===== config.mk =====
export PLATFORM = asap7
export DESIGN_NAME = sq_wave_sequencer
export DESIGN_NICKNAME = d
export VERILOG_FILES = /design/src/rtl/sq_seq_pkg.sv /design/src/rtl/sq_unit_tick.sv /design/src/rtl/sq_wave_sequencer.sv
export SDC_FILE = /design/constraint.sdc
export NUM_CORES = 1
export LEC_CHECK = 0
export ABC_CLOCK_PERIOD_IN_PS = 491
export BUFFER_PORTS_ARGS = -buffer_cell BUFx2_ASAP7_75t_R
export CAP_MARGIN = 40
export CORE_MARGIN = 1
export CORE_UTILIZATION = 41
export CORNER = BC
export CTS_CLUSTER_SIZE = 30
export DETAILED_ROUTE_END_ITERATION = 6
export PLACE_DENSITY = 0.67
export SLEW_MARGIN = 20
export SYNTH_ARGS = -nofsm -noshare
export SYNTH_HDL_FRONTEND = slang
export SYNTH_HIERARCHICAL = 1
export SYNTH_MINIMUM_KEEP_SIZE = 0
export SYNTH_SLANG_ARGS = --single-unit

===== constraint.sdc =====
# times in ps, capacitances in fF
create_clock -name clk -period 491 [get_ports clk]
set_clock_uncertainty 20 [all_clocks]
set_input_delay 24.55 -clock clk [delete_from_list [all_inputs] [get_ports clk]]
set_output_delay 24.55 -clock clk [all_outputs]
set_load 1 [all_outputs]

===== src/rtl/sq_seq_pkg.sv =====
// Shared types for the square-wave sequencer: FSM states, program-table entry
// layout and the default prescale ratio.
package sq_seq_pkg;

    localparam int UNIT_TICK_DEFAULT = 10;

    typedef enum logic [1:0] {
        IDLE = 2'd0,
        HIGH = 2'd1,
        LOW  = 2'd2
    } state_t;

    typedef struct packed {
        logic [3:0] on;
        logic [3:0] off;
        logic [3:0] rep;
    } entry_t;

    localparam entry_t ENTRY_RESET = '{on: 4'd1, off: 4'd1, rep: 4'd0};

    // An entry with a zero-length phase cannot be played.
    function automatic logic entry_valid(input entry_t e);
        return (e.on != 4'd0) && (e.off != 4'd0);
    endfunction

endpackage


===== src/rtl/sq_unit_tick.sv =====
// Time-unit prescaler: pulses tick once every UNIT_TICK enabled cycles.
module sq_unit_tick
    import sq_seq_pkg::*;
#(
    parameter int UNIT_TICK = UNIT_TICK_DEFAULT
) (
    input  logic clk,
    input  logic reset_n,
    input  logic clr,
    input  logic en,
    output logic tick
);

    localparam int CW = $clog2(UNIT_TICK);

    logic [CW-1:0] cnt_reg;

    assign tick = en && (cnt_reg == CW'(UNIT_TICK - 1));

    always_ff @(posedge clk or negedge reset_n) begin
        if (!reset_n) begin
            cnt_reg <= '0;
        end else if (clr) begin
            cnt_reg <= '0;
        end else if (en) begin
            cnt_reg <= tick ? '0 : cnt_reg + CW'(1);
        end
    end

endmodule


===== src/rtl/sq_wave_sequencer.sv =====
// Programmable square-wave sequencer: plays a table of {on, off, rep} segments,
// optionally looping, with start/stop control and period/done/err pulses.
module sq_wave_sequencer
    import sq_seq_pkg::*;
#(
    parameter int UNIT_TICK = UNIT_TICK_DEFAULT,
    parameter int DEPTH     = 4
) (
    input  logic                     clk,
    input  logic                     reset_n,
    input  logic                     wr_en,
    input  logic [$clog2(DEPTH)-1:0] wr_addr,
    input  logic [3:0]               wr_on,
    input  logic [3:0]               wr_off,
    input  logic [3:0]               wr_rep,
    input  logic [$clog2(DEPTH)-1:0] seg_last,
    input  logic                     loop_en,
    input  logic                     start,
    input  logic                     stop,
    output logic                     sq_wave,
    output logic                     busy,
    output logic [$clog2(DEPTH)-1:0] seg_idx,
    output logic                     period_done,
    output logic                     done,
    output logic                     err
);

    localparam int AW = $clog2(DEPTH);

    state_t        state_reg;
    entry_t        tbl_reg [DEPTH];
    entry_t        cur_reg;
    logic [AW-1:0] seg_idx_reg;
    logic [AW-1:0] seg_last_reg;
    logic [3:0]    rep_cnt_reg;
    logic [3:0]    unit_cnt_reg;

    logic          tick;
    logic          high_end;
    logic          period_end;
    logic          load_req;
    logic          load_bad;
    logic          rep_again;
    logic          finish;
    logic [AW-1:0] load_idx;
    entry_t        load_entry;

    sq_unit_tick #(.UNIT_TICK(UNIT_TICK)) u_unit_tick (
        .clk     (clk),
        .reset_n (reset_n),
        .clr     (stop || (state_reg == IDLE)),
        .en      (state_reg != IDLE),
        .tick    (tick)
    );

    // Decide what happens at the end of the current period (or on start).
    always_comb begin
        high_end   = (state_reg == HIGH) && tick && (unit_cnt_reg == cur_reg.on - 4'd1);
        period_end = (state_reg == LOW) && tick && (unit_cnt_reg == cur_reg.off - 4'd1);
        load_req   = 1'b0;
        load_idx   = '0;
        rep_again  = 1'b0;
        finish     = 1'b0;
        if (state_reg == IDLE) begin
            load_req = start && !stop;
        end else if (period_end && !stop) begin
            if (rep_cnt_reg < cur_reg.rep) begin
                rep_again = 1'b1;
            end else if (seg_idx_reg < seg_last_reg) begin
                load_req = 1'b1;
                load_idx = seg_idx_reg + AW'(1);
            end else if (loop_en) begin
                load_req = 1'b1;
            end else begin
                finish = 1'b1;
            end
        end
        load_entry = tbl_reg[load_idx];
        load_bad   = load_req && !entry_valid(load_entry);
    end

    assign sq_wave     = (state_reg == HIGH);
    assign busy        = (state_reg != IDLE);
    assign seg_idx     = seg_idx_reg;
    assign period_done = period_end && !stop;
    assign done        = finish;
    assign err         = load_bad;

    always_ff @(posedge clk or negedge reset_n) begin
        if (!reset_n) begin
            for (int i = 0; i < DEPTH; i++) tbl_reg[i] <= ENTRY_RESET;
        end else if (wr_en) begin
            tbl_reg[wr_addr] <= '{on: wr_on, off: wr_off, rep: wr_rep};
        end
    end

    always_ff @(posedge clk or negedge reset_n) begin
        if (!reset_n) begin
            state_reg    <= IDLE;
            cur_reg      <= ENTRY_RESET;
            seg_idx_reg  <= '0;
            seg_last_reg <= '0;
            rep_cnt_reg  <= '0;
            unit_cnt_reg <= '0;
        end else if (stop || load_bad || finish) begin
            state_reg    <= IDLE;
            seg_idx_reg  <= '0;
            rep_cnt_reg  <= '0;
            unit_cnt_reg <= '0;
        end else if (load_req) begin
            state_reg    <= HIGH;
            cur_reg      <= load_entry;
            seg_idx_reg  <= load_idx;
            rep_cnt_reg  <= '0;
            unit_cnt_reg <= '0;
            if (state_reg == IDLE) seg_last_reg <= seg_last;
        end else if (rep_again) begin
            state_reg    <= HIGH;
            rep_cnt_reg  <= rep_cnt_reg + 4'd1;
            unit_cnt_reg <= '0;
        end else if (high_end) begin
            state_reg    <= LOW;
            unit_cnt_reg <= '0;
        end else if (tick) begin
            unit_cnt_reg <= unit_cnt_reg + 4'd1;
        end
    end

endmodule


==> results.toml, run 1 <==
[run_status]
status = "completed"

[grt]
grt_usage = 0.0752
grt_pass1_vias = 4277
grt_pass1_wl_microns = 2050
overflow = 0
grt_max_degree = 27

[power_and_ir_drop]
ir_drop_v = 0.00192
p_per_area_mw_per_mm2 = 9190
power_leakage_uw = 0.0359

[floorplanning]
ios = 29
start_util = 0.415
dieHeight_microns = 14.5
core_sq_um = 155
fp-row-count = 46
die_x_microns = 14.5
die_area_sq_um = 211

[yosys]
yosysWarnings = 33
synth-seq-cells = 78
syn-mean-instance-area_sq_um = 0.153
synthTopCellsByArea = "DFFASRHQNx1 (46%), AO21x1 (8.2%), NOR2x1 (7.6%)"
yosysMostFrequentCell = "DFFASRHQNx1"
yosys-top-cells-count = "DFFASRHQNx1 (78), AO21x1 (60), NOR2x1 (56)"
synth-async-reset-ratio = 1.00
syn_area_sq_um = 64.3
ys_seq_area_frac = 0.460
synth_top_area_cell = "DFFASRHQNx1"
yosys.area.top_type_share = 0.460
synthCells = 420
synth_cell_types = 40
ys.flop_type = "DFFASRHQNx1"

[final_layout]
fin_util = 0.500
synthToLayoutAreaGrowth_pct = 20.5
nets = 604
largest_register_ffs = 48
final_cells = 679
drive_above_1_share = 0.303
antenna_cells = 0

[timing]
post-route-period-util = 0.968
setup_violations = 0
max_clock_freq_ghz = 2.10
rsz0062_at_grt = "no"
final_max_slew_viol_count = 0
setup-tns-final_ps = 0
hold_viol_final = 0
fin_ws_ps = 15.5
tightest_slew_ps = 167
period_minus_slack_ps = 476
slew_headroom = 0.478

[clock_tree]
clockBufferDepth = 2
clock_latency_ps = 48
path_clk_slew_ps = 18
numCtsBuffers = 9
cts_tree = "done"
cts_max_level = 3
cts-root-buf = "BUFx4"
clock_sinks = 78

[worst_setup_path]
crit_path_end_kind = "primary output"
cp_max_fo = 16
start_kind = "flop"
critPathArrivalTime_ps = 431
required_ps = 446
path_class = "flop to primary output"

[placed_design]
dp_hpwl_microns = 864
place_inst = 598
io_buffers = 28
post-place-ws_ps = 49.9
gp_congestion = 0.574

[routing]
via_per_inst = 6.66
wl_per_cell_microns = 1.85
antenna_left = 0
dr.pass1.iters = 4
route.detailed.drc = 0
drt_iter0_markers = 142
wl_microns = 1260
num_vias = 4519

[min_path]
hold_class = "input port to flop"

[job]
drv_cap = 0
## per-stage QoR
stage	hold slack [ps]	instance area, sq um	total power [uW]
after floorplan	-21.2	67.6	496
after global placement	20.7	70.5	520
after detailed placement	20.3	70.8	524
after CTS	1.17	77.3	712
after global routing	0.685	77.5	736
final	2.79	77.5	712
## layer usage
| layer | up-vias | track usage | routed length (microns) |
|---|---|---|---|
| M6 | 0 | 0 | 0 |
| M3 | 241 | 0.149 | 624 |
| M4 | 24 | 0.0263 | 109 |
| M7 | - | 0 | 0 |
| M2 | 2542 | 0.177 | 500 |
| M5 | 0 | 0.0159 | 23 |
| M1 | 1712 | - | - |
## logic make-up after synthesis
| group | Yosys count | share of synthesized area |
|---|---|---|
| other | 2 | 0.00136 |
| buffers and inverters | 49 | 0.0533 |
| AND/OR/NAND/NOR | 148 | 0.217 |
| AO/OA/AOI/OAI | 128 | 0.232 |
| flip-flops | 78 | 0.460 |
| XOR/XNOR | 13 | 0.0329 |
| adder cells (fa/ha/maj) | 2 | 0.00408 |
## what timing repair did
action                     in CTS  in global routing
resized for setup               1                  0
cloned                          0                  1
setup endpoints to repair       1                  1
hold buffers                   63                  0
pin swaps                       0                  2
setup buffers                   0                  1
hold endpoints to repair       92                  0
## placed cells by master (no fill, tap or decap), types with 2 or more instances in the layout
master / netlist / final
AO221x1: 11 / 11
INVx1: 23 / 23
AOI221x1: 8 / 8
INVx5: 0 / 2
DFFASRHQNx1: 78 / 78
INVx2: 2 / 2
AO21x1: 60 / 60
BUFx2: 16 / 92
OA21x2: 10 / 10
BUFx3: 0 / 6
AOI21x1: 22 / 22
AO31x2: 4 / 4
NOR2x1: 56 / 56
NAND2x2: 2 / 2
XOR2x2: 3 / 3
OAI21x1: 2 / 2
AND4x1: 11 / 12
OR4x1: 5 / 5
BUFx12: 0 / 2
AND2x2: 19 / 19
MAJx2: 2 / 2
XNOR2x1: 2 / 2
TIEHIx1: 2 / 78
AND3x1: 17 / 17
OA211x2: 2 / 2
NAND2x1: 20 / 20
BUFx4: 0 / 9
OR3x1: 9 / 9
OR2x2: 2 / 2
XNOR2x2: 8 / 8
AO32x1: 3 / 3
OA31x2: 2 / 2
## layout make-up
type | count | area (sq um)
tap | 92 | 2.68
inverter | 25 | 1.12
tie | 78 | 3.41
clock inverter | 3 | 0.277
multi-input combinational | 292 | 31.3
fill | 769 | 77.4
clock buffer | 13 | 1.63
sequential | 78 | 29.6
timing repair buffer | 98 | 7.48
## report_power, final
group | leakage [uW] | switching [uW] | internal [uW]
Combinational | 0.0255 | 112 | 126
Sequential | 0.00883 | 46.3 | 253
Clock | 0.00155 | 87.3 | 87.1
Total | 0.0359 | 246 | 467
## worst paths after layout
path / start / end / slack, ps / depth (start not counted)
max in group asynchronous: reset_n / tbl_reg[29]$_DFFE_PN0P_ / 385 / 7
worst min-delay path: start / state_reg[1]$_DFFE_PN0P_ / 3 / 4
min in group asynchronous: reset_n / rep_cnt_reg[0]$_DFFE_PN0P_ / 11 / 6
worst max register to register: state_reg[0]$_DFFE_PN0P_ / seg_last_reg[1]$_DFFE_PN0P_ / 49 / 14
worst min register to register: cur_reg[2]$_DFFE_PN0P_ / cur_reg[2]$_DFFE_PN0P_ / 21 / 1
worst max-delay path: state_reg[0]$_DFFE_PN0P_ / err / 15 / 14
## critical path, stage by stage (launching register included)
cell         delay [ps]
DFFASRHQNx1          55
NAND2x2              17
INVx2                 9
NOR2x1               15
AND4x1               33
INVx1                14
OR4x1                27
AO21x2               23
OR5x2                52
AOI21x1              18
AOI221x1             16
OR4x1                39
BUFx3                28
AOI21x1              12
BUFx2                15
Note: power is estimated with default switching activity, not from simulation.
==> run 2, diff against run 1 <==
- ABC_AREA: unset -> 1
- CORE_MARGIN: 1 -> unset
- PLACE_DENSITY: 0.67 -> 0.66
==> results.toml, run 2 <==
[timing]
period_minus_slack_ps = 468
setup-tns-final_ps = 0
slew_headroom = 0.492
max_clock_freq_ghz = 2.14
rsz0062_at_grt = "no"
post-route-period-util = 0.953
hold_viol_final = 0
setup_violations = 0
tightest_slew_ps = 163
final_max_slew_viol_count = 0

[worst_setup_path]
crit_path_end_kind = "primary output"
reg2reg_from = "state_reg[0]$_DFFE_PN0P_"
required_ps = 446
cpMostUsedCell = "NOR2x1"
cp_max_fo = 20
crit_family = "simple AND/OR/NAND/NOR gates"
critPathArrivalTime_ps = 423
crit_cells = 16
startpoint = "state_reg[0]$_DFFE_PN0P_"
worstPathCellList = "AND2x2 > INVx1 > NAND3x1 > NOR2x1 > NAND2x1 > NOR2x1 > NAND3x1 > NOR2x2 > NAND2x2 > OAI21x1 > NOR2x2 > OAI22x1 > NOR2x1 > NOR2x1 > NOR2x1 > BUFx2"
critPathCapture = "err"
path_class = "flop to primary output"
start_kind = "flop"
cp_num_buf_inv = 2
r2r_setup_slack_ps = 26
slowest_delay_ps = 54
reg2reg_depth = 19
timing.rr.end = "seg_last_reg[1]$_DFFE_PN0P_"
cp_slowest_cell = "DFFASRHQNx1"

[routing]
num_vias = 4737
wl_microns = 1300
route.detailed.drc = 0
wl_m2_microns = 549
wl_per_cell_microns = 1.67
m3WireLength_microns = 650
via_per_inst = 6.10
antenna_left = 0
dr.pass1.iters = 4
route.m4.wl_microns = 78
drt_iter0_markers = 96

[floorplanning]
fp-row-count = 49
start_util = 0.415
die_x_microns = 15.3
core_sq_um = 176
die_area_sq_um = 235
ios = 29
dieHeight_microns = 15.3

[final_layout]
mostFrequentLayoutCell = "BUFx2"
drive_above_1_share = 0.296
nFillCells = 924
synthToLayoutAreaGrowth_pct = 17.3
final_cell_mix = "BUFx2 (91), DFFASRHQNx1 (78), TIEHIx1 (78)"
multi_input_area_sq_um = 38.0
fin_util = 0.487
nets = 695
largest_register_ffs = 48
seqCellArea_sq_um = 29.6
antenna_cells = 0

[yosys]
syn_area_sq_um = 73.0
yosys-top-cells-count = "DFFASRHQNx1 (78), NOR2x1 (63), NAND2x1 (56)"
synth_cell_types = 33
syn-mean-instance-area_sq_um = 0.141
synthTopCellsByArea = "DFFASRHQNx1 (41%), NOR2x1 (7.6%), OAI21x1 (6.9%)"
synth-seq-cells = 78
ys_seq_area_frac = 0.405
yosysMostFrequentCell = "DFFASRHQNx1"
synthCells = 518
synth_top_area_cell = "DFFASRHQNx1"
synth-async-reset-ratio = 1.00
yosys.area.top_type_share = 0.405
ys.flop_type = "DFFASRHQNx1"
yosysWarnings = 33

[placed_design]
dp_hpwl_microns = 960
gp_congestion = 0.567
io_buffers = 28

[grt]
grt_pass1_vias = 4457
grt_usage = 0.0724
overflow = 0
grt_pass1_wl_microns = 2170
grt_max_degree = 29

[power_and_ir_drop]
internal_power_uw = 459
seq_power_share = 0.403
switching_share = 0.378
power_frac_clock = 0.223
p_per_area_mw_per_mm2 = 8630
power_leakage_uw = 0.0424
power_frac_comb = 0.374
ir_drop_v = 0.00211
switchingPower_uw = 280

[clock_tree]
path_clk_slew_ps = 18
clockBufferDepth = 2
cts_setup_buffers = 0
cts-root-buf = "BUFx4"
clock_sinks = 78
cts_max_level = 3
clock_latency_ps = 48
numCtsBuffers = 9
cts_tree = "done"

[job]
drv_cap = 0

[min_path]
hold_class = "input port to flop"

[run_status]
status = "completed"
==> run 2: changes by cell type in the layout (fill, tap and decap cells not counted), moves of 12 or more <==
cell and delta:
NAND2x1 +36, INVx1 +30, OA21x2 +14, OAI21x1 +41, AOI21x1 -12, NOR2x2 +23
==> run 2: metrics by stage <==
step | cell area, sq um | total power, uW | instances | hold slack, ps | setup slack (ps)
after floorplan | 76.3 | 536 | 594 | -21.2 | 70.2
after global placement | 78.8 | 560 | 698 | 20.7 | 41.3
after detailed placement | 79.4 | 565 | 700 | 9.04 | 36.0
after CTS | 85.6 | 742 | 776 | 1.60 | 22.1
after global routing | 85.6 | 765 | 776 | 1.68 | 0.0558
final | 85.6 | 739 | 776 | 2.06 | 23.1
==> run 2: timing repair <==
| action | 4_1_cts | 5_1_grt |
|---|---|---|
| endpoints found under the hold margin | 102 | 0 |
| hold buffers | 60 | 0 |
| gates resized for setup | 0 | 0 |
==> run 2: tightest hold or removal path: cells and delay by family <==
family | cells | cell delay (ps)
AO/OA/AOI/OAI | 2 | 30
buffers and inverters | 1 | 13
AND/OR/NAND/NOR | 1 | 14
==> run 2: worst min-delay path by stage <==
stage	from	to	slack (ps)	cells past startpoint
after global placement	cur_reg[7]$_DFFE_PN0P_	cur_reg[7]$_DFFE_PN0P_	21	1
final	loop_en	rep_cnt_reg[2]$_DFFE_PN0P_	2	4
after global routing	loop_en	rep_cnt_reg[2]$_DFFE_PN0P_	2	4
after CTS	loop_en	rep_cnt_reg[2]$_DFFE_PN0P_	2	4
after floorplan	reset_n	cur_reg[4]$_DFFE_PN1P_	-21	0
after detailed placement	reset_n	unit_cnt_reg[1]$_DFFE_PN0P_	9	1
==> run 2: power groups by stage <==
stage                     clock network (uW)  registers [uW]  logic [uW]
after floorplan                            0             290         246
after global placement                     0             303         257
after detailed placement                   0             303         262
after CTS                                166             298         277
after global routing                     173             301         292
final                                    164             298         276
==> run 2: metal layers <==
metal,global-route usage,vias up,share of wire
M7,0,-,0
M6,0,0,0
M5,0.0136,0,0.013
M4,0.0215,25,0.060
M3,0.144,180,0.50
M2,0.175,2649,0.42
M1,-,1883,-
==> run 2: kinds of logic after synthesis <==
group,count (synthesis),synth area share
buffers and inverters,83,0.0723
flip-flops,78,0.405
AND/OR/NAND/NOR,209,0.301
XOR/XNOR,13,0.0290
other,2,0.00120
AO/OA/AOI/OAI,133,0.191
==> run 2: final cells by class <==
| class | count | share of cell area |
|---|---|---|
| multi-input combinational | 355 | 0.444 |
| tap | 98 | 0.0334 |
| sequential | 78 | 0.346 |
| timing repair buffer | 92 | 0.0845 |
| inverter | 59 | 0.0315 |
| tie | 78 | 0.0399 |
| clock inverter | 2 | 0.00187 |
| clock buffer | 14 | 0.0187 |
